<file path="config.mk">
export PLATFORM = ihp-sg13g2
export DESIGN_NAME = stack_mem_arbiter_flat
export DESIGN_NICKNAME = d
export VERILOG_FILES = /design/src/rtl/stack_mem_arbiter_if.sv /design/src/rtl/stack_mem_arbiter.sv /design/src/flat_wrapper.sv
export SDC_FILE = /design/constraint.sdc
export NUM_CORES = 1
export LEC_CHECK = 0
export BUFFER_PORTS_ARGS = -buffer_cell sg13g2_buf_2
export CORE_MARGIN = 25
export CORE_UTILIZATION = 30
export CTS_BUF_LIST = sg13g2_buf_4 sg13g2_buf_8
export DETAILED_ROUTE_END_ITERATION = 16
export PLACE_DENSITY = 0.58
export SETUP_SLACK_MARGIN = 0.02
export SLEW_MARGIN = 30
export SYNTH_ARGS = -nofsm -noshare
export SYNTH_HDL_FRONTEND = slang
export SYNTH_SLANG_ARGS = --single-unit
</file>
<file path="constraint.sdc">
create_clock -name clk -period 2.32 [get_ports clk]
set_clock_uncertainty 0.05 [all_clocks]
set_input_delay 0.116 -clock clk [delete_from_list [all_inputs] [get_ports clk]]
set_output_delay 0.116 -clock clk [all_outputs]
set_load 0.02 [all_outputs]
</file>
<file path="src/rtl/stack_mem_arbiter_if.sv">
// Channel-side request/response bundle of stack_mem_arbiter.
// Per-channel fields are packed, with channel 0 in the LSBs.
interface stack_mem_arbiter_if #(
    parameter int NUM_CH = 2,
    parameter int ADDR_W = 16,
    parameter int DATA_W = 8
);
    logic [NUM_CH-1:0]        req_valid;
    logic [NUM_CH-1:0]        req_we;
    logic [NUM_CH*ADDR_W-1:0] req_addr;
    logic [NUM_CH*DATA_W-1:0] req_wdata;
    logic [NUM_CH-1:0]        req_ready;
    logic [NUM_CH-1:0]        rsp_valid;
    logic [DATA_W-1:0]        rsp_rdata;

    modport master (
        output req_valid, req_we, req_addr, req_wdata,
        input  req_ready, rsp_valid, rsp_rdata
    );

    modport slave (
        input  req_valid, req_we, req_addr, req_wdata,
        output req_ready, rsp_valid, rsp_rdata
    );
endinterface

</file>
<file path="src/rtl/stack_mem_arbiter.sv">
// Round-robin multi-channel byte-bus arbiter with an integrated 6502-style stack unit,
// per-region wait states and RAM/ROM/IO select decode.
module stack_mem_arbiter #(
    parameter int         ADDR_W     = 16,
    parameter int         DATA_W     = 8,
    parameter int         NUM_CH     = 2,
    parameter logic [7:0] STACK_PAGE = 8'h01,
    parameter logic [7:0] SP_RESET   = 8'hFD,
    parameter int         RAM_WAIT   = 0,
    parameter int         IO_WAIT    = 2,
    parameter int         ROM_WAIT   = 1
) (
    input  logic              clk,
    input  logic              rst_n,
    stack_mem_arbiter_if.slave bus,
    input  logic              stack_push,
    input  logic              stack_pop,
    input  logic [DATA_W-1:0] stack_wdata,
    input  logic              stack_load,
    input  logic [7:0]        stack_load_val,
    input  logic              stack_flag_clr,
    output logic              stack_ack,
    output logic [DATA_W-1:0] stack_rdata,
    output logic [7:0]        sp,
    output logic              stack_overflow,
    output logic              stack_underflow,
    output logic [ADDR_W-1:0] ext_addr,
    output logic [DATA_W-1:0] ext_wdata,
    input  logic [DATA_W-1:0] ext_rdata,
    output logic              ext_oe,
    output logic              ext_we,
    output logic              ram_select,
    output logic              rom_select,
    output logic              io_select
);
    localparam int CH_W = (NUM_CH > 1) ? $clog2(NUM_CH) : 1;

    typedef enum logic [1:0] {IDLE, ACCESS, DONE} state_t;

    state_t            state_reg, state_next;
    logic [7:0]        sp_reg;
    logic              ovf_reg, unf_reg;
    logic [CH_W-1:0]   rr_ptr_reg, gnt_idx_reg;
    logic [7:0]        cnt_reg;
    logic [ADDR_W-1:0] addr_reg, addr_next;
    logic [DATA_W-1:0] wdata_reg, rsp_rdata_reg, stack_rdata_reg;
    logic              we_reg, is_stack_reg, is_push_reg;

    logic              do_load, grant_stack, grant_push, grant_ch;
    logic              found_hi, found_lo;
    logic [CH_W-1:0]   hi_idx, lo_idx, cand_idx;

    logic [ADDR_W-1:0] ch_addr  [NUM_CH];
    logic [DATA_W-1:0] ch_wdata [NUM_CH];

    generate
        for (genvar gi = 0; gi < NUM_CH; gi++) begin : g_ch
            assign ch_addr[gi]       = bus.req_addr[gi*ADDR_W +: ADDR_W];
            assign ch_wdata[gi]      = bus.req_wdata[gi*DATA_W +: DATA_W];
            assign bus.req_ready[gi] = grant_ch && (cand_idx == CH_W'(gi));
            assign bus.rsp_valid[gi] = (state_reg == DONE) && !is_stack_reg
                                       && (gnt_idx_reg == CH_W'(gi));
        end
    endgenerate

    function automatic logic [7:0] region_wait(input logic [1:0] top);
        case (top)
            2'b10:   return 8'(IO_WAIT);
            2'b11:   return 8'(ROM_WAIT);
            default: return 8'(RAM_WAIT);
        endcase
    endfunction

    always_comb begin
        state_next  = state_reg;
        do_load     = 1'b0;
        grant_stack = 1'b0;
        grant_push  = 1'b0;
        grant_ch    = 1'b0;
        found_hi    = 1'b0;
        found_lo    = 1'b0;
        hi_idx      = '0;
        lo_idx      = '0;
        // Round robin: first requester above the last grant, else the lowest one.
        for (int i = 0; i < NUM_CH; i++) begin
            if (!found_hi && bus.req_valid[i] && (CH_W'(i) > rr_ptr_reg)) begin
                found_hi = 1'b1;
                hi_idx   = CH_W'(i);
            end
            if (!found_lo && bus.req_valid[i] && (CH_W'(i) <= rr_ptr_reg)) begin
                found_lo = 1'b1;
                lo_idx   = CH_W'(i);
            end
        end
        cand_idx = found_hi ? hi_idx : lo_idx;

        case (state_reg)
            IDLE: begin
                if (stack_load) begin
                    do_load = 1'b1;
                end else if (stack_push || stack_pop) begin
                    grant_stack = 1'b1;
                    grant_push  = stack_push;
                    state_next  = ACCESS;
                end else if (found_hi || found_lo) begin
                    grant_ch   = 1'b1;
                    state_next = ACCESS;
                end
            end
            ACCESS:  if (cnt_reg == 8'd0) state_next = DONE;
            DONE:    state_next = IDLE;
            default: state_next = IDLE;
        endcase

        if (grant_push)
            addr_next = ADDR_W'({STACK_PAGE, sp_reg});
        else if (grant_stack)
            addr_next = ADDR_W'({STACK_PAGE, sp_reg + 8'd1});
        else
            addr_next = ch_addr[cand_idx];
    end

    always_ff @(posedge clk) begin
        if (!rst_n) begin
            state_reg       <= IDLE;
            sp_reg          <= SP_RESET;
            ovf_reg         <= 1'b0;
            unf_reg         <= 1'b0;
            rr_ptr_reg      <= CH_W'(NUM_CH - 1);
            gnt_idx_reg     <= '0;
            cnt_reg         <= '0;
            addr_reg        <= '0;
            wdata_reg       <= '0;
            rsp_rdata_reg   <= '0;
            stack_rdata_reg <= '0;
            we_reg          <= 1'b0;
            is_stack_reg    <= 1'b0;
            is_push_reg     <= 1'b0;
        end else begin
            state_reg <= state_next;
            if (do_load)
                sp_reg <= stack_load_val;

            if (grant_stack || grant_ch) begin
                addr_reg     <= addr_next;
                wdata_reg    <= grant_stack ? stack_wdata : ch_wdata[cand_idx];
                we_reg       <= grant_stack ? grant_push : bus.req_we[cand_idx];
                is_stack_reg <= grant_stack;
                is_push_reg  <= grant_push;
                cnt_reg      <= region_wait(addr_next[ADDR_W-1 -: 2]);
                if (grant_ch) begin
                    gnt_idx_reg <= cand_idx;
                    rr_ptr_reg  <= cand_idx;
                end
            end

            if (state_reg == ACCESS) begin
                if (cnt_reg != 8'd0)
                    cnt_reg <= cnt_reg - 8'd1;
                else if (!we_reg) begin
                    if (is_stack_reg) stack_rdata_reg <= ext_rdata;
                    else              rsp_rdata_reg   <= ext_rdata;
                end
            end

            // Clear first so a coincident boundary event below takes precedence.
            if (stack_flag_clr) begin
                ovf_reg <= 1'b0;
                unf_reg <= 1'b0;
            end
            if ((state_reg == DONE) && is_stack_reg) begin
                if (is_push_reg) begin
                    sp_reg <= sp_reg - 8'd1;
                    if (sp_reg == 8'h00) ovf_reg <= 1'b1;
                end else begin
                    sp_reg <= sp_reg + 8'd1;
                    if (sp_reg == 8'hFF) unf_reg <= 1'b1;
                end
            end
        end
    end

    assign bus.rsp_rdata   = rsp_rdata_reg;
    assign stack_rdata     = stack_rdata_reg;
    assign stack_ack       = (state_reg == DONE) && is_stack_reg;
    assign sp              = sp_reg;
    assign stack_overflow  = ovf_reg;
    assign stack_underflow = unf_reg;
    assign ext_addr        = addr_reg;
    assign ext_wdata       = wdata_reg;
    assign ext_oe          = (state_reg == ACCESS) && !we_reg;
    assign ext_we          = (state_reg == ACCESS) && we_reg;
    assign ram_select      = (state_reg == ACCESS) && !addr_reg[ADDR_W-1];
    assign io_select       = (state_reg == ACCESS) && (addr_reg[ADDR_W-1 -: 2] == 2'b10);
    assign rom_select      = (state_reg == ACCESS) && (addr_reg[ADDR_W-1 -: 2] == 2'b11);
endmodule
</file>
<file path="src/flat_wrapper.sv">
// flat-port wrapper written by rule: the top's interface ports become plain ports
module stack_mem_arbiter_flat 
#(
    parameter int         ADDR_W     = 16,
    parameter int         DATA_W     = 8,
    parameter int         NUM_CH     = 2,
    parameter logic [7:0] STACK_PAGE = 8'h01,
    parameter logic [7:0] SP_RESET   = 8'hFD,
    parameter int         RAM_WAIT   = 0,
    parameter int         IO_WAIT    = 2,
    parameter int         ROM_WAIT   = 1
)
  (clk, rst_n, stack_push, stack_pop, stack_wdata, stack_load, stack_load_val, stack_flag_clr, stack_ack, stack_rdata, sp, stack_overflow, stack_underflow, ext_addr, ext_wdata, ext_rdata, ext_oe, ext_we, ram_select, rom_select, io_select, bus_req_valid, bus_req_we, bus_req_addr, bus_req_wdata, bus_req_ready, bus_rsp_valid, bus_rsp_rdata);
  stack_mem_arbiter_if #(.NUM_CH(NUM_CH), .ADDR_W(ADDR_W), .DATA_W(DATA_W)) bus_i ();
  input  logic clk;
  input  logic rst_n;
  input  logic stack_push;
  input  logic stack_pop;
  input  logic [DATA_W-1:0] stack_wdata;
  input  logic stack_load;
  input  logic [7:0] stack_load_val;
  input  logic stack_flag_clr;
  output logic stack_ack;
  output logic [DATA_W-1:0] stack_rdata;
  output logic [7:0] sp;
  output logic stack_overflow;
  output logic stack_underflow;
  output logic [ADDR_W-1:0] ext_addr;
  output logic [DATA_W-1:0] ext_wdata;
  input  logic [DATA_W-1:0] ext_rdata;
  output logic ext_oe;
  output logic ext_we;
  output logic ram_select;
  output logic rom_select;
  output logic io_select;
  input wire logic [$bits(bus_i.req_valid)-1:0] bus_req_valid;
  input wire logic [$bits(bus_i.req_we)-1:0] bus_req_we;
  input wire logic [$bits(bus_i.req_addr)-1:0] bus_req_addr;
  input wire logic [$bits(bus_i.req_wdata)-1:0] bus_req_wdata;
  output wire logic [$bits(bus_i.req_ready)-1:0] bus_req_ready;
  output wire logic [$bits(bus_i.rsp_valid)-1:0] bus_rsp_valid;
  output wire logic [$bits(bus_i.rsp_rdata)-1:0] bus_rsp_rdata;
  assign bus_i.req_valid = bus_req_valid;
  assign bus_i.req_we = bus_req_we;
  assign bus_i.req_addr = bus_req_addr;
  assign bus_i.req_wdata = bus_req_wdata;
  assign bus_req_ready = bus_i.req_ready;
  assign bus_rsp_valid = bus_i.rsp_valid;
  assign bus_rsp_rdata = bus_i.rsp_rdata;
  stack_mem_arbiter #(.ADDR_W(ADDR_W), .DATA_W(DATA_W), .NUM_CH(NUM_CH), .STACK_PAGE(STACK_PAGE), .SP_RESET(SP_RESET), .RAM_WAIT(RAM_WAIT), .IO_WAIT(IO_WAIT), .ROM_WAIT(ROM_WAIT)) u_core (.clk(clk), .rst_n(rst_n), .bus(bus_i), .stack_push(stack_push), .stack_pop(stack_pop), .stack_wdata(stack_wdata), .stack_load(stack_load), .stack_load_val(stack_load_val), .stack_flag_clr(stack_flag_clr), .stack_ack(stack_ack), .stack_rdata(stack_rdata), .sp(sp), .stack_overflow(stack_overflow), .stack_underflow(stack_underflow), .ext_addr(ext_addr), .ext_wdata(ext_wdata), .ext_rdata(ext_rdata), .ext_oe(ext_oe), .ext_we(ext_we), .ram_select(ram_select), .rom_select(rom_select), .io_select(io_select));
endmodule
</file>
# Yosys cells after proc, flatten, opt, wreduce, memory -nomap -nowiden
# Cells that the tools add are included.
# op_classes
bitwise	6
eq_ne	10
add_sub_neg	3
magnitude_cmp	4
muxes	49
reduce_logical	30
# ops
cell	count
$mux W16	5
$mux W8	10
$mux W1	28
$logic_not A8 Y1	2
$sub A8 B1 Y8 const B	2
$logic_and A1 B1 Y1	14
$eq A2 B2 Y1 const B	5
$add A8 B1 Y8 const B	1
$eq A8 B8 Y1 const B	1
$mux W2	4
$pmux W2 S2	2
$reduce_and A4 Y1	2
$reduce_bool A8 Y1	1
$not A1 Y1	5
$logic_not A1 Y1	4
$logic_or A1 B1 Y1	3
$ne A3 B1 Y1 const B	1
$reduce_and A3 Y1	1
$eq A2 B1 Y1 const B	1
$ge A2 B2 Y1 const B	1
$logic_not A2 Y1	1
$lt A1 B2 Y1 const B	1
$ne A2 B1 Y1 const B	1
$ne A2 B2 Y1 const B	1
other kinds (5)	5
# totals
input_bits	82
elab_cells	116
register_bits	65
output_inout_bits	60

# Longest topological paths before layout
# Gate-level depths: netlist of the first run.
# depth
ltp_word	17
depth_mapped	9
mapped_depth_nobuf	6

# Worst setup path after synthesis of the first run
# Ideal clock, no wire load.
# synth_timing
path_type	register to register
startpoint	reg u_core.sp_reg[3], in the netlist u_core.sp[3]
endpoint	reg u_core.sp_reg[7], in the netlist u_core.sp[7]
setup_time_ns	0.127
t_arrival_ns	1.094
synth_period_minus_slack_ns	1.271
path_slack_ns	1.049
n_path_buf	2
path_stages_with_launch	8
required_time_ns	2.143
cell_sequence	dfrbpq_1 buf_8 and4_1 buf_8 nand4_1 mux2_1 mux2_1 o21ai_1
# synth_via
elab_chain_cells	3
word_cells_on_any_way	4
classes_between	2 x add/sub; 2 x mux
# synth_rtl
item	line_no	text
from (decl)	stack_mem_arbiter.sv:41	logic [7:0] sp_reg;
from (signal assigned)	stack_mem_arbiter.sv:142	sp_reg <= stack_load_val;
from (signal assigned)	stack_mem_arbiter.sv:173	sp_reg <= sp_reg - 8'd1;
from (signal assigned)	stack_mem_arbiter.sv:176	sp_reg <= sp_reg + 8'd1;
$add A8 B1 Y8 or $sub A8 B1 Y8 (tied branches)	stack_mem_arbiter.sv:176, stack_mem_arbiter.sv:173	
$mux W8 (*)	stack_mem_arbiter.sv:172	if (is_push_reg) begin
$mux W8 (*)	stack_mem_arbiter.sv:171	if ((state_reg == DONE) && is_stack_reg) begin
# Every way passes the cells marked *; elsewhere a longest branch is shown, timed or not.
# A chain may end at the register's enable or synchronous reset.

# Final worst setup path of the first run
# layout_timing
startpoint	reg u_core.cnt_reg[0]
endpoint	reg u_core.rsp_rdata_reg[5], in the netlist u_core.bus.rsp_rdata[5]
# layout_via
elab_chain_cells	3
# layout_rtl
item	line_no	text
from (decl)	stack_mem_arbiter.sv:44	logic [7:0] cnt_reg;
from (signal assigned)	stack_mem_arbiter.sv:150	cnt_reg <= region_wait(addr_next[ADDR_W-1 -: 2]);
from (signal assigned)	stack_mem_arbiter.sv:159	cnt_reg <= cnt_reg - 8'd1;
$reduce_bool A8 Y1	stack_mem_arbiter.sv:158	if (cnt_reg != 8'd0)
$not A1 Y1 (no line)	n/a	
$reduce_and A4 Y1 (no line)	n/a	
to (signal assigned)	stack_mem_arbiter.sv:162	else rsp_rdata_reg <= ext_rdata;
to (decl)	stack_mem_arbiter.sv:46	logic [DATA_W-1:0] wdata_reg, rsp_rdata_reg, stack_rdata_reg;
# Every way passes these cells.

==> impl_summary.md, run 1 <==
Status
The run finished, with violations left. The checks that failed: max-fanout violations.

Worst setup path
The worst setup path startpoint is u_core.cnt_reg[0]$_SDFF_PN0_. The critical path endpoint category is a flip-flop. The most critical setup path has its endpoint at u_core.bus.rsp_rdata[5]$_SDFFE_PN0P_.

For flop-to-flop paths, the worst setup slack is 0.72 ns. The type of element launching the critical path is a flip-flop. The required time at the worst-slack endpoint is 2.37 ns. The highest net fanout along the worst path is 8. The start of the worst register-to-register path is u_core.cnt_reg[0]$_SDFF_PN0_. The worst register-to-register path ends at u_core.bus.rsp_rdata[5]$_SDFFE_PN0P_. The classification of the worst setup path is reg2reg.

The endpoint arrival time on the critical path is 1.65 ns. The worst register-to-register path has a depth of 7.

Synth
In the synthesized netlist the dominant register cell turns out to be sg13g2_dfrbpq_1. The count of warnings emitted by yosys is 1. Synthesis produced a netlist whose cell count is 461.

After synthesis, the netlist uses 39 different library cells. The commonest cells after synthesis are 65 x sg13g2_dfrbpq_1, 47 x sg13g2_a21oi_1, 44 x sg13g2_o21ai_1, 40 x sg13g2_nor2_1, 33 x sg13g2_nand2_1. The post-synth design cell area is 0.00722 mm^2. The post-synthesis area per instance is 15.7 um^2. Ranked by total cell area, the synthesized netlist is headed by sg13g2_dfrbpq_1 44%, sg13g2_mux2_1 6.0%, sg13g2_a21oi_1 5.9%. Of the post-synthesis cell area, the dominant cell type holds 0.441. The post-synthesis sequential element count is 65.

Of all cell types, the one taking the most synthesized area is sg13g2_dfrbpq_1. The most frequently used cell type in the post-synthesis netlist is sg13g2_dfrbpq_1. The sequential element share of the synthesized area is 0.441.

Timing
The max-fanout violation count is 1. The highest achievable clock rate is 0.627 GHz. Dividing the final minimum period by the clock period gives 0.688. The number of pins with negative max-slew slack in the final report came to 0. For the finished layout, the period the worst path requires is 1.60 ns. The post-layout worst setup margin is 0.725 ns. The sum of negative setup slack is 0 ns.

Setup repair after global routing left no endpoint under its margin. The worst pin sits at a relative slew slack of 0.880. At the pin with the least slew margin, the transition time is 0.302 ns. The hold violation total from the final report is 0. The final setup violation count is 0.

Detailed routing
After detailed routing, the number of vias per cell comes to 5.57. After detailed routing, the total wire length is 19.7 mm. The number of nets with antenna violations after detailed routing is 0. After detailed routing, the Metal3 layer carries 8.79 mm of wire. The mean routed wirelength per cell is 28.4 um. Summing over every cut layer, the via total after detailed routing is 3862. In the routed design, unresolved DRC markers number 0. Summed over all nets, wire length on Metal4 after detailed routing comes to 367 um. For this block, wires on Metal2 add up to 10.5 mm. The detailed-router iteration count before antenna repair is 4. For this block, the initial DRC count from the detailed router was 254.

Power
In this run the power density over the cells is 320 mW/mm^2. Of the total power, the share spent switching nets is 0.212. Total power for the finished layout comes to 2.92 mW. The net switching power of the design is 0.621 mW.

Internal power comes to 2.30 mW. The share of total power dissipated in combinational logic is 0.137. IR analysis of the VDD net gives a maximum drop of 5.42 mV. The clock power share is 0.310.

The share of power burned in registers is 0.553. The static leakage power is 919 nW.

Clock network
The number of buffers between clock root and the deepest sink is 2. The post-CTS setup repair buffer count is 0. The cell chosen for the clock root is sg13g2_buf_8. After clock tree synthesis, the clock-pin slew on the worst setup and hold paths is 0.03 ns. The post-cts hold buffer count is 0. TritonCTS built the clock tree. The clock latency on the worst-skew pair is 0.23 ns. Post-CTS repair changed the size of 0 cells. The tree built by TritonCTS fans out to 65 sinks. The H-tree was split into 4 levels. The number of clock buffers inserted by TritonCTS is 17.

Layout
The register with the most flip-flops in the layout has 16 of them. After filler insertion, the fill cell instance count of the layout stands at 1563. The multi-input combinational cells in the finished layout cover a total of 0.00333 mm^2. Across the whole layout, storage elements account for 0.00318 mm^2.

The synthesis-to-finish area growth is 26.6%. The final layout contains 762 nets. The final core utilization is 0.391.

The finished layout cell area is 0.00914 mm^2. In the final layout, the share of cells above drive strength 1 is 0.254. 0 antenna diodes ended up in the layout.

Die
142 I/O pins were placed. The die is 205 um wide. The total die area is 0.0421 mm^2. Tap insertion was completed with 0 tapcells. The number of placement rows is 40. The initial core utilization is 0.309.

The die height is 205 um. The placeable core area is 0.0234 mm^2.

Place
The HPWL reported at the end of detailed placement is 16.4 mm. Prior to clock tree synthesis, the placed netlist has a worst setup slack of 0.741 ns. The congestion estimate from routability-driven global placement came to 0.590.

The placed instances occupy a cell area of 0.00866 mm^2. The number of input and output port buffers inserted is 141.

Global route
Across every metal layer, demand over resource in global routing totals 0.0626. The maximum number of pins on one net before global-route repair is 17. The wire length of the first global-routing pass is 28.8 mm. The via count of the first global-routing pass is 3905. The number of antenna violations at the first check in global routing is 0. For this run the aggregate overflow at the end of global routing stands at 0.

Run
The tool flagged a number of max-cap violations equal to 0.

Min path
The class of the tightest hold or removal check is in2reg.
[stage by stage]
stage,hold slack [ns],cells
CTS,0.00633,693
global route,0.00374,693
detailed placement,0.230,661
finish,0.0257,693
floorplan,0.169,525
global placement,0.224,661
[cell families (layout without fill, tap and decap cells)]
family / Yosys count / in the layout / share of synthesized area
xor gates and xnor gates: 4 / 4 / 0.00805
and+or+nand+nor: 181 / 181 / 0.226
muxes: 24 / 24 / 0.0603
DFF: 65 / 65 / 0.441
buffers and inverters: 63 / 231 / 0.0965
AOI/OAI and AO/OA: 123 / 123 / 0.167
other: 1 / 65 / 0.00101
[critical path: stages, from the launching register on]
cell and delay [ns]:
sg13g2_dfrbpq_1 0.21, sg13g2_nor4_2 0.22, sg13g2_and3_1 0.25, sg13g2_and3_2 0.19
sg13g2_buf_1 0.16, sg13g2_buf_1 0.21, sg13g2_nand2b_1 0.12, sg13g2_a21oi_1 0.06
[area by class of cell]
cell class                 count  share of cell area
inverter                      20              0.0125
multi-input combinational    332               0.364
clock inverter                15             0.00893
tie                           65              0.0516
sequential                    65               0.348
timing repair buffer         179               0.170
clock buffer                  17              0.0439
[worst min path at each step]
stage | depth (start not counted) | start | end
3_3_place_gp | 2 | u_core.stack_rdata[5]$_SDFFE_PN0P_ | u_core.stack_rdata[5]$_SDFFE_PN0P_
6_report | 3 | ext_rdata[3] | u_core.bus.rsp_rdata[3]$_SDFFE_PN0P_
2_1_floorplan | 2 | ext_rdata[0] | u_core.bus.rsp_rdata[0]$_SDFFE_PN0P_
5_1_grt | 3 | ext_rdata[6] | u_core.bus.rsp_rdata[6]$_SDFFE_PN0P_
4_1_cts | 3 | ext_rdata[3] | u_core.bus.rsp_rdata[3]$_SDFFE_PN0P_
3_5_place_dp | 2 | u_core.stack_rdata[0]$_SDFFE_PN0P_ | u_core.stack_rdata[0]$_SDFFE_PN0P_
[power by group through the flow]
stage	Sequential [mW]	Clock [mW]	Combinational, mW
final	1.62	0.907	0.400
after global routing	1.62	0.974	0.444
after CTS	1.62	0.926	0.403
after detailed placement	1.63	0	0.401
after global placement	1.63	0	0.396
after floorplan	1.65	0	0.256
[cells in the final DEF (no fill, tap or decap), drive strengths merged, types with 5 or more instances in the layout]
master	instances
buf	196
dfrbpq	65
tiehi	65
a21oi	48
o21ai	44
nand2	42
nor2	41
inv	35
mux2	24
nand3	23
a22oi	19
nand2b	15
nor3	14
nand4	9
nor4	9
nor2b	8
a21o	7
and2	6
a221oi	5
[routing by layer]
metal | share of wire | global-route usage | vias up
Metal2 | 0.53 | 0.158 | 1737
Metal4 | 0.019 | 0 | 0
Metal5 | 0 | 0 | -
Metal1 | - | - | 2046
Metal3 | 0.45 | 0.0985 | 79
(Power assumes the default switching activity.)
==> inputs of run 2 (changes only) <==
- PLACE_DENSITY: 0.58 -> 0.6
- clock period: 2.32 -> 1.38 ns (I/O delays scaled with it)
==> impl_summary.md, run 2 (synthesis gave the netlist of run 1 again) <==
Status
The flow ran to the end, but the final reports show violations. The final reports fail on max-fanout violations.

Detailed routing
The Metal4 routed wirelength is 734 um (+100%). The average via count per standard cell is 5.56 (-0.23%). The detailed-router iteration count before antenna repair was 4 (unchanged).

The number of nets with antenna violations after detailed routing is 0 (unchanged). The via count came to 4020 (+4.1%). The iteration-0 DRC count of the detailed router was 293 (+15%).

The mean routed wirelength per cell is 28.1 um (-1.1%). The number of remaining DRC errors is 0 (unchanged). The length of routed wiring on Metal2 is 10.4 mm (-0.80%). The total detailed-routing wirelength is 20.3 mm (+3.2%). The wire length on Metal3 is 9.14 mm (+4.0%).

Clock network
The number of buffers between clock root and the deepest sink is 2 (unchanged). The clock transition time at the flip-flop clock pins of the worst setup and hold paths is 0.03 ns (about the same). The number of clock buffers inserted by TritonCTS is 17 (unchanged). TritonCTS built the clock tree. The number of H-tree branching levels is 4 (unchanged). The clock latency on the worst-skew pair is 0.23 ns (about the same). The TritonCTS sink count is 65 (unchanged). The cell chosen for the clock root is sg13g2_buf_8.

Worst setup path
The highest net fanout along the worst path is 8 (unchanged). By startpoint and endpoint, the worst setup path is classified as reg2reg. The cell at the slowest stage of the critical path is sg13g2_or3_1. The number of buffers and inverters on the critical path came to 1 (-1). The biggest cell delay along the critical path is 0.28 ns (+0.03 ns).

The setup slack on the worst flop-to-flop path is 0.11 ns (-0.61 ns). The signal on the critical path passes through or3_1 -> a21o_2 -> buf_1 -> a22oi_1 -> a21oi_1. The worst reg2reg path depth is 5 (-2). The start of the worst register-to-register path is u_core.state_reg[1]$_SDFFE_PN0P_.

The reg-to-reg critical path endpoint is u_core.ext_wdata[3]$_SDFFE_PN0P_. The family of cells with the greatest summed delay on the critical path is compound AO/OA/AOI/OAI gates. The worst setup path is captured at a flip-flop. The type of element launching the critical path is a flip-flop. The endpoint arrival time on the critical path came to 1.32 ns (-0.33 ns).

The required time at the worst-slack endpoint is 1.43 ns (-0.94 ns).

Die
The initial core utilization is 0.309 (unchanged). The number of placement rows was 40 (unchanged). The placeable core area was 0.0234 mm^2 (unchanged). The x dimension of the die is 205 um (unchanged).

The total I/O pin count is 142 (unchanged). The total die area came to 0.0421 mm^2 (unchanged). The die height came to 205 um (unchanged). The tap cell instance count came to 0 (unchanged).

Global route
The via count of the first global-routing pass is 4100 (+5.0%). The aggregate global-route resource usage is 0.0641 (+0.00147). The overall overflow remaining after global route is 0 (unchanged). The wire length of the first global-routing pass is 30.1 mm (+4.2%). The maximum number of pins on one net before global-route repair is 17 (unchanged). The number of antenna violations at the first check in global routing is 0 (unchanged).

Place
The final weighted congestion in routability-driven placement was 0.581 (-1.5%). The HPWL reported at the end of detailed placement is 16.7 mm (+2.0%). The number of input and output port buffers inserted is 141 (unchanged). The placed instance count is 673 (+1.8%).

Min path
The worst hold path cell count is 3 (unchanged). The end point of the worst hold path is u_core.stack_rdata[3]$_SDFFE_PN0P_. The startpoint of the worst hold path is rst_n. The tightest min-delay check is of the in2reg type.

Timing
The highest achievable clock rate was 0.789 GHz (+26%). The normalized max-slew margin is 0.904 (+0.0244). The sum of negative setup slack is 0 ns (unchanged).

The number of pins with negative max-slew slack in the final report is 0 (unchanged). The shortest period the worst path allows is 1.27 ns (-0.328 ns). Setup repair after global routing could not meet its margin everywhere. The period utilization was 0.918 (+0.231). The hold violation total from the final report came to 0 (unchanged). The max-fanout violation count is 1 (unchanged). The slew at the pin closest to its max-slew limit was 0.241 ns (-0.0611 ns). The final setup violation count is 0 (unchanged).

Layout
Leaving out fill and tap cells, the most frequent cell in the layout is sg13g2_buf_2. The layout cell share with drive strength beyond 1 is 0.256 (+0.00191). The library cells used most frequently in the layout, excluding fill and tap cells, are 147 x sg13g2_buf_2, 65 x sg13g2_dfrbpq_1, 65 x sg13g2_tiehi, 47 x sg13g2_a21oi_1, 45 x sg13g2_buf_1. The area growth from synthesis to layout is 32.1%. The number of standard cells in the layout, taps in and fillers out is 723 (+4.3%).

The number of flip-flops in the largest register is 16 (unchanged). The number of antenna diodes is 0 (unchanged). The layout net count is 792 (+3.9%).

Power
The total power divided by cell area came to 519 mW/mm^2 (+62%). The static leakage power is 906 nW (-1.5%). The worst vdd rail ir drop is 9.58 mV (+77%).

Run
The number of max-cap violations is 0 (unchanged).
-- run 2: area by class of cell --
| type | instances | area [um^2] |
|---|---|---|
| clock inverter | 15 | 81.6 |
| sequential | 65 | 3180 |
| clock buffer | 17 | 401 |
| fill | 1514 | 13800 |
| multi-input combinational | 332 | 3340 |
| tie | 65 | 472 |
| timing repair buffer | 209 | 1950 |
| inverter | 20 | 114 |
-- run 2: worst register-to-register path, stage by stage (launching register included) --
cell and delay (ns):
sg13g2_dfrbpq_1 0.23, sg13g2_or3_1 0.28, sg13g2_a21o_2 0.25, sg13g2_buf_1 0.15, sg13g2_a22oi_1 0.12, sg13g2_a21oi_1 0.07
-- run 2: where the power goes --
part	total (mW)	internal, mW	switching [mW]
sequential	2.72	2.66	0.0537
clock	1.51	0.927	0.579
combinational	0.728	0.319	0.409
-- run 2: through the flow --
stage | utilization | setup WS [ns] | hold WS, ns | power (mW) | cell area (um^2)
2_1_floorplan | - | 0.109 | 0.122 | 3.20 | 7680
3_3_place_gp | 0.375 | 0.110 | 0.209 | 3.42 | 8770
3_5_place_dp | 0.375 | 0.0952 | 0.211 | 3.44 | 8770
4_1_cts | 0.407 | 0.0799 | 0.00211 | 4.99 | 9510
5_1_grt | 0.408 | 0.0145 | 0.0122 | 5.16 | 9540
6_report | 0.408 | 0.113 | 0.0135 | 4.95 | 9540
-- run 2: how the worst max path moves through the flow --
stage                                startpoint                                 to  depth (start not counted)
2_1_floorplan         u_core.sp[3]$_SDFFE_PN1P_          u_core.sp[7]$_SDFFE_PN1P_                          7
3_3_place_gp   u_core.state_reg[1]$_SDFFE_PN0P_  u_core.stack_underflow$_SDFF_PN0_                          6
3_5_place_dp   u_core.state_reg[1]$_SDFFE_PN0P_  u_core.stack_underflow$_SDFF_PN0_                          6
4_1_cts        u_core.state_reg[1]$_SDFFE_PN0P_  u_core.stack_underflow$_SDFF_PN0_                          6
5_1_grt        u_core.state_reg[1]$_SDFFE_PN0P_  u_core.stack_underflow$_SDFF_PN0_                          6
6_report       u_core.state_reg[1]$_SDFFE_PN0P_   u_core.ext_wdata[3]$_SDFFE_PN0P_                          5
-- run 2: per-layer routing --
| layer | vias up | global-route usage | share of wire |
|---|---|---|---|
| Metal5 | - | 0 | 0 |
| Metal4 | 0 | 0.00262 | 0.036 |
| Metal3 | 106 | 0.103 | 0.45 |
| Metal2 | 1804 | 0.156 | 0.51 |
| Metal1 | 2110 | - | - |
-- run 2: repair_timing --
item,in CTS,in global routing
setup buffers,0,2
endpoints found under the hold margin,23,0
endpoints found under the setup margin,0,21
resized for setup,0,4
hold buffers,16,0
==> inputs of run 3 (changes only) <==
- SETUP_SLACK_MARGIN: 0.02 -> 0.15
==> impl_summary.md, run 3 (synthesis gave the netlist of run 1 again) <==
Timing
The slew at the pin closest to its max-slew limit is 0.216 ns (-0.0253 ns). The normalized max-slew margin is 0.914 (+0.0101). The number of pins with negative max-slew slack in the final report is 0 (unchanged). The hold violation total from the final report is 0 (unchanged). The post-layout worst setup margin is 0.206 ns (+0.0933 ns).

The shortest period the worst path allows came to 1.17 ns (-0.0933 ns). The highest achievable clock rate is 0.852 GHz (+8.0%). The worst hold slack was 0.0303 ns (+0.0168 ns). Setup repair after global routing could not meet its margin everywhere. The final setup violation count was 0 (unchanged). The sum of negative setup slack is 0 ns (unchanged). The period utilization is 0.851 (-0.0676).

The max-fanout violation count came to 1 (unchanged).

Global route
The number of antenna violations at the first check in global routing is 0 (unchanged). The aggregate global-route resource usage was 0.0633 (-0.000806). The wire length of the first global-routing pass came to 29.6 mm (-1.5%).

The maximum number of pins on one net before global-route repair is 17 (unchanged). The via count of the first global-routing pass came to 4120 (+0.49%). The overall overflow remaining after global route was 0 (unchanged).

Clock network
The number of buffers between clock root and the deepest sink is 2 (unchanged). The root buffer cell chosen for the clock tree is sg13g2_buf_8. The number of clock buffers inserted by TritonCTS came to 17 (unchanged). The TritonCTS clock tree is built.

The clock latency on the worst-skew pair is 0.22 ns (about the same). The clock transition time at the flip-flop clock pins of the worst setup and hold paths is 0.03 ns (about the same). The TritonCTS sink count was 65 (unchanged). The number of H-tree branching levels came to 4 (unchanged).

Detailed routing
The number of nets with antenna violations after detailed routing came to 0 (unchanged). The average via count per standard cell came to 5.45 (-2.0%). The iteration-0 DRC count of the detailed router was 233 (-20%).

The via count came to 4014 (-0.15%). The detailed-router iteration count before antenna repair is 4 (unchanged). The mean routed wirelength per cell is 27.4 um (-2.4%). The number of remaining DRC errors is 0 (unchanged).

The total detailed-routing wirelength was 20.2 mm (-0.46%).

Layout
The number of flip-flops in the largest register is 16 (unchanged). The layout cell share with drive strength beyond 1 was 0.275 (+0.0196). The library cells used most frequently in the layout, excluding fill and tap cells, are 151 x sg13g2_buf_2, 65 x sg13g2_tiehi, 59 x sg13g2_dfrbpq_1, 53 x sg13g2_buf_1, 47 x sg13g2_a21oi_1. The layout net count came to 806 (+1.8%). The commonest non-fill, non-tap cell in the layout is sg13g2_buf_2. Relative to the synthesized area, the layout overhead comes to 34.3%. The number of fill cells was 1521 (+0.46%).

The number of antenna diodes is 0 (unchanged). The number of standard cells in the layout, taps in and fillers out came to 737 (+1.9%).

Worst setup path
The required time at the worst-slack endpoint is 1.40 ns (-0.03 ns). The total number of cells along the worst setup path is 5 (unchanged). The critical path endpoint category is a flip-flop. The slowest stage of the critical path is the sg13g2_and4_2 cell. The worst reg2reg path depth is 5 (unchanged). The highest net fanout along the worst path is 7 (-1). The classification of the worst setup path is reg2reg. The signal on the critical path passes through and4_2 -> nand2_1 -> o21ai_1 -> nor4_1 -> nor4_1. Among the stages of the critical path, the cell type that occurs most often is sg13g2_nor4_1.

The number of buffers and inverters on the critical path came to 0 (-1). Grouping stages by cell kind, the critical path spends the most delay in simple AND/OR/NAND/NOR gates. The worst register-to-register path begins at u_core.sp[0]$_SDFFE_PN1P_. The setup slack on the worst flop-to-flop path came to 0.21 ns (+0.09 ns). STA classifies the critical path startpoint as a flip-flop. The endpoint arrival time on the critical path is 1.20 ns (-0.12 ns). The biggest cell delay along the critical path is 0.23 ns (-0.05 ns). The worst register-to-register path ends at u_core.sp[5]$_SDFFE_PN1P_.

Die
The total die area is 0.0421 mm^2 (unchanged). The total I/O pin count is 142 (unchanged). The placeable core area was 0.0234 mm^2 (unchanged). The number of placement rows came to 40 (unchanged). The initial core utilization is 0.309 (unchanged).

The tap cell instance count is 0 (unchanged). The x dimension of the die is 205 um (unchanged). The die height was 205 um (unchanged).

Run
The number of max-cap violations came to 0 (unchanged).

Place
The placed instance count came to 677 (+0.59%). The worst setup slack after placement is 0.116 ns (+0.0208 ns). The HPWL reported at the end of detailed placement is 16.5 mm (-1.4%). The number of input and output port buffers inserted came to 141 (unchanged). The final weighted congestion in routability-driven placement is 0.585 (+0.65%).

Power
The static leakage power is 897 nW (-1.0%). The total power divided by cell area is 513 mW/mm^2 (-1.1%). The worst vdd rail ir drop is 7.93 mV (-17%). The overall power is 4.97 mW (+0.46%).

Status
The checks that failed: max-fanout violations. The run finished, with violations left.

Min path
The worst hold path belongs to the class in2reg. For hold timing, the worst endpoint is u_core.sp[0]$_SDFFE_PN1P_. The worst hold path begins at stack_load_val[0]. The worst hold path cell count was 3 (unchanged).
-- run 3: changes by cell type in the layout (fill, tap and decap cells not counted), moves of 2 or more --
cell	before	now
sg13g2_buf_4	0	2
sg13g2_dfrbpq_1	65	59
sg13g2_nor2b_1	7	5
sg13g2_dfrbpq_2	0	6
sg13g2_buf_1	45	53
sg13g2_nor2b_2	1	3
sg13g2_buf_2	147	151
-- run 3: cell type report --
type,count,area (um^2),share of cell area
Multi-Input combinational cell,332,3360,0.347
Sequential cell,65,3200,0.330
Timing Repair Buffer,223,2070,0.213
Tie cell,65,472,0.0487
Clock buffer,17,401,0.0414
Inverter,20,114,0.0118
Clock inverter,15,81.6,0.00843
-- run 3: worst reg2reg max path, stage by stage (launching register included) --
cell and delay [ns]:
sg13g2_dfrbpq_2 0.20, sg13g2_and4_2 0.23, sg13g2_nand2_1 0.16, sg13g2_o21ai_1 0.15, sg13g2_nor4_1 0.07, sg13g2_nor4_1 0.17
-- run 3: where the power goes --
group	total [mW]	internal (mW)	switching [mW]
Clock	1.51	0.928	0.581
Combinational	0.748	0.334	0.413
Sequential	2.72	2.67	0.0504
Total	4.97	3.93	1.04
-- run 3: worst max path at each step --
stage	start	end
2_1_floorplan	u_core.sp[3]$_SDFFE_PN1P_	u_core.sp[7]$_SDFFE_PN1P_
5_1_grt	u_core.cnt_reg[3]$_SDFF_PN0_	u_core.bus.rsp_rdata[1]$_SDFFE_PN0P_
3_3_place_gp	u_core.state_reg[0]$_SDFFE_PN0P_	u_core.bus.rsp_rdata[7]$_SDFFE_PN0P_
3_5_place_dp	u_core.state_reg[0]$_SDFFE_PN0P_	u_core.bus.rsp_rdata[7]$_SDFFE_PN0P_
4_1_cts	u_core.cnt_reg[0]$_SDFF_PN0_	u_core.bus.rsp_rdata[1]$_SDFFE_PN0P_
6_report	u_core.sp[0]$_SDFFE_PN1P_	u_core.sp[5]$_SDFFE_PN1P_
-- run 3: layer usage --
layer / share of wire / track usage / up-vias / routed length [um]
Metal5: 0.00099 / 0 / - / 20
Metal2: 0.52 / 0.154 / 1788 / 10400
Metal1: - / - / 2141 / -
Metal4: 0.037 / 0.00147 / 2 / 739
Metal3: 0.45 / 0.103 / 83 / 9040
-- run 3: timing repair --
item                                    in CTS  in global routing
endpoints found under the setup margin      12                 51
endpoints found under the hold margin       24                  0
hold buffers                                16                  0
pin swaps                                    1                  9
setup buffers                                2                 10
cloned                                       0                  0
resized for setup                            5                 17
-- run 3: per-stage QoR --
stage	area [um^2]	util
after detailed placement	8800	0.376
after floorplan	7690	-
after CTS	9570	0.409
final	9690	0.415
after global routing	9690	0.415
after global placement	8800	0.376
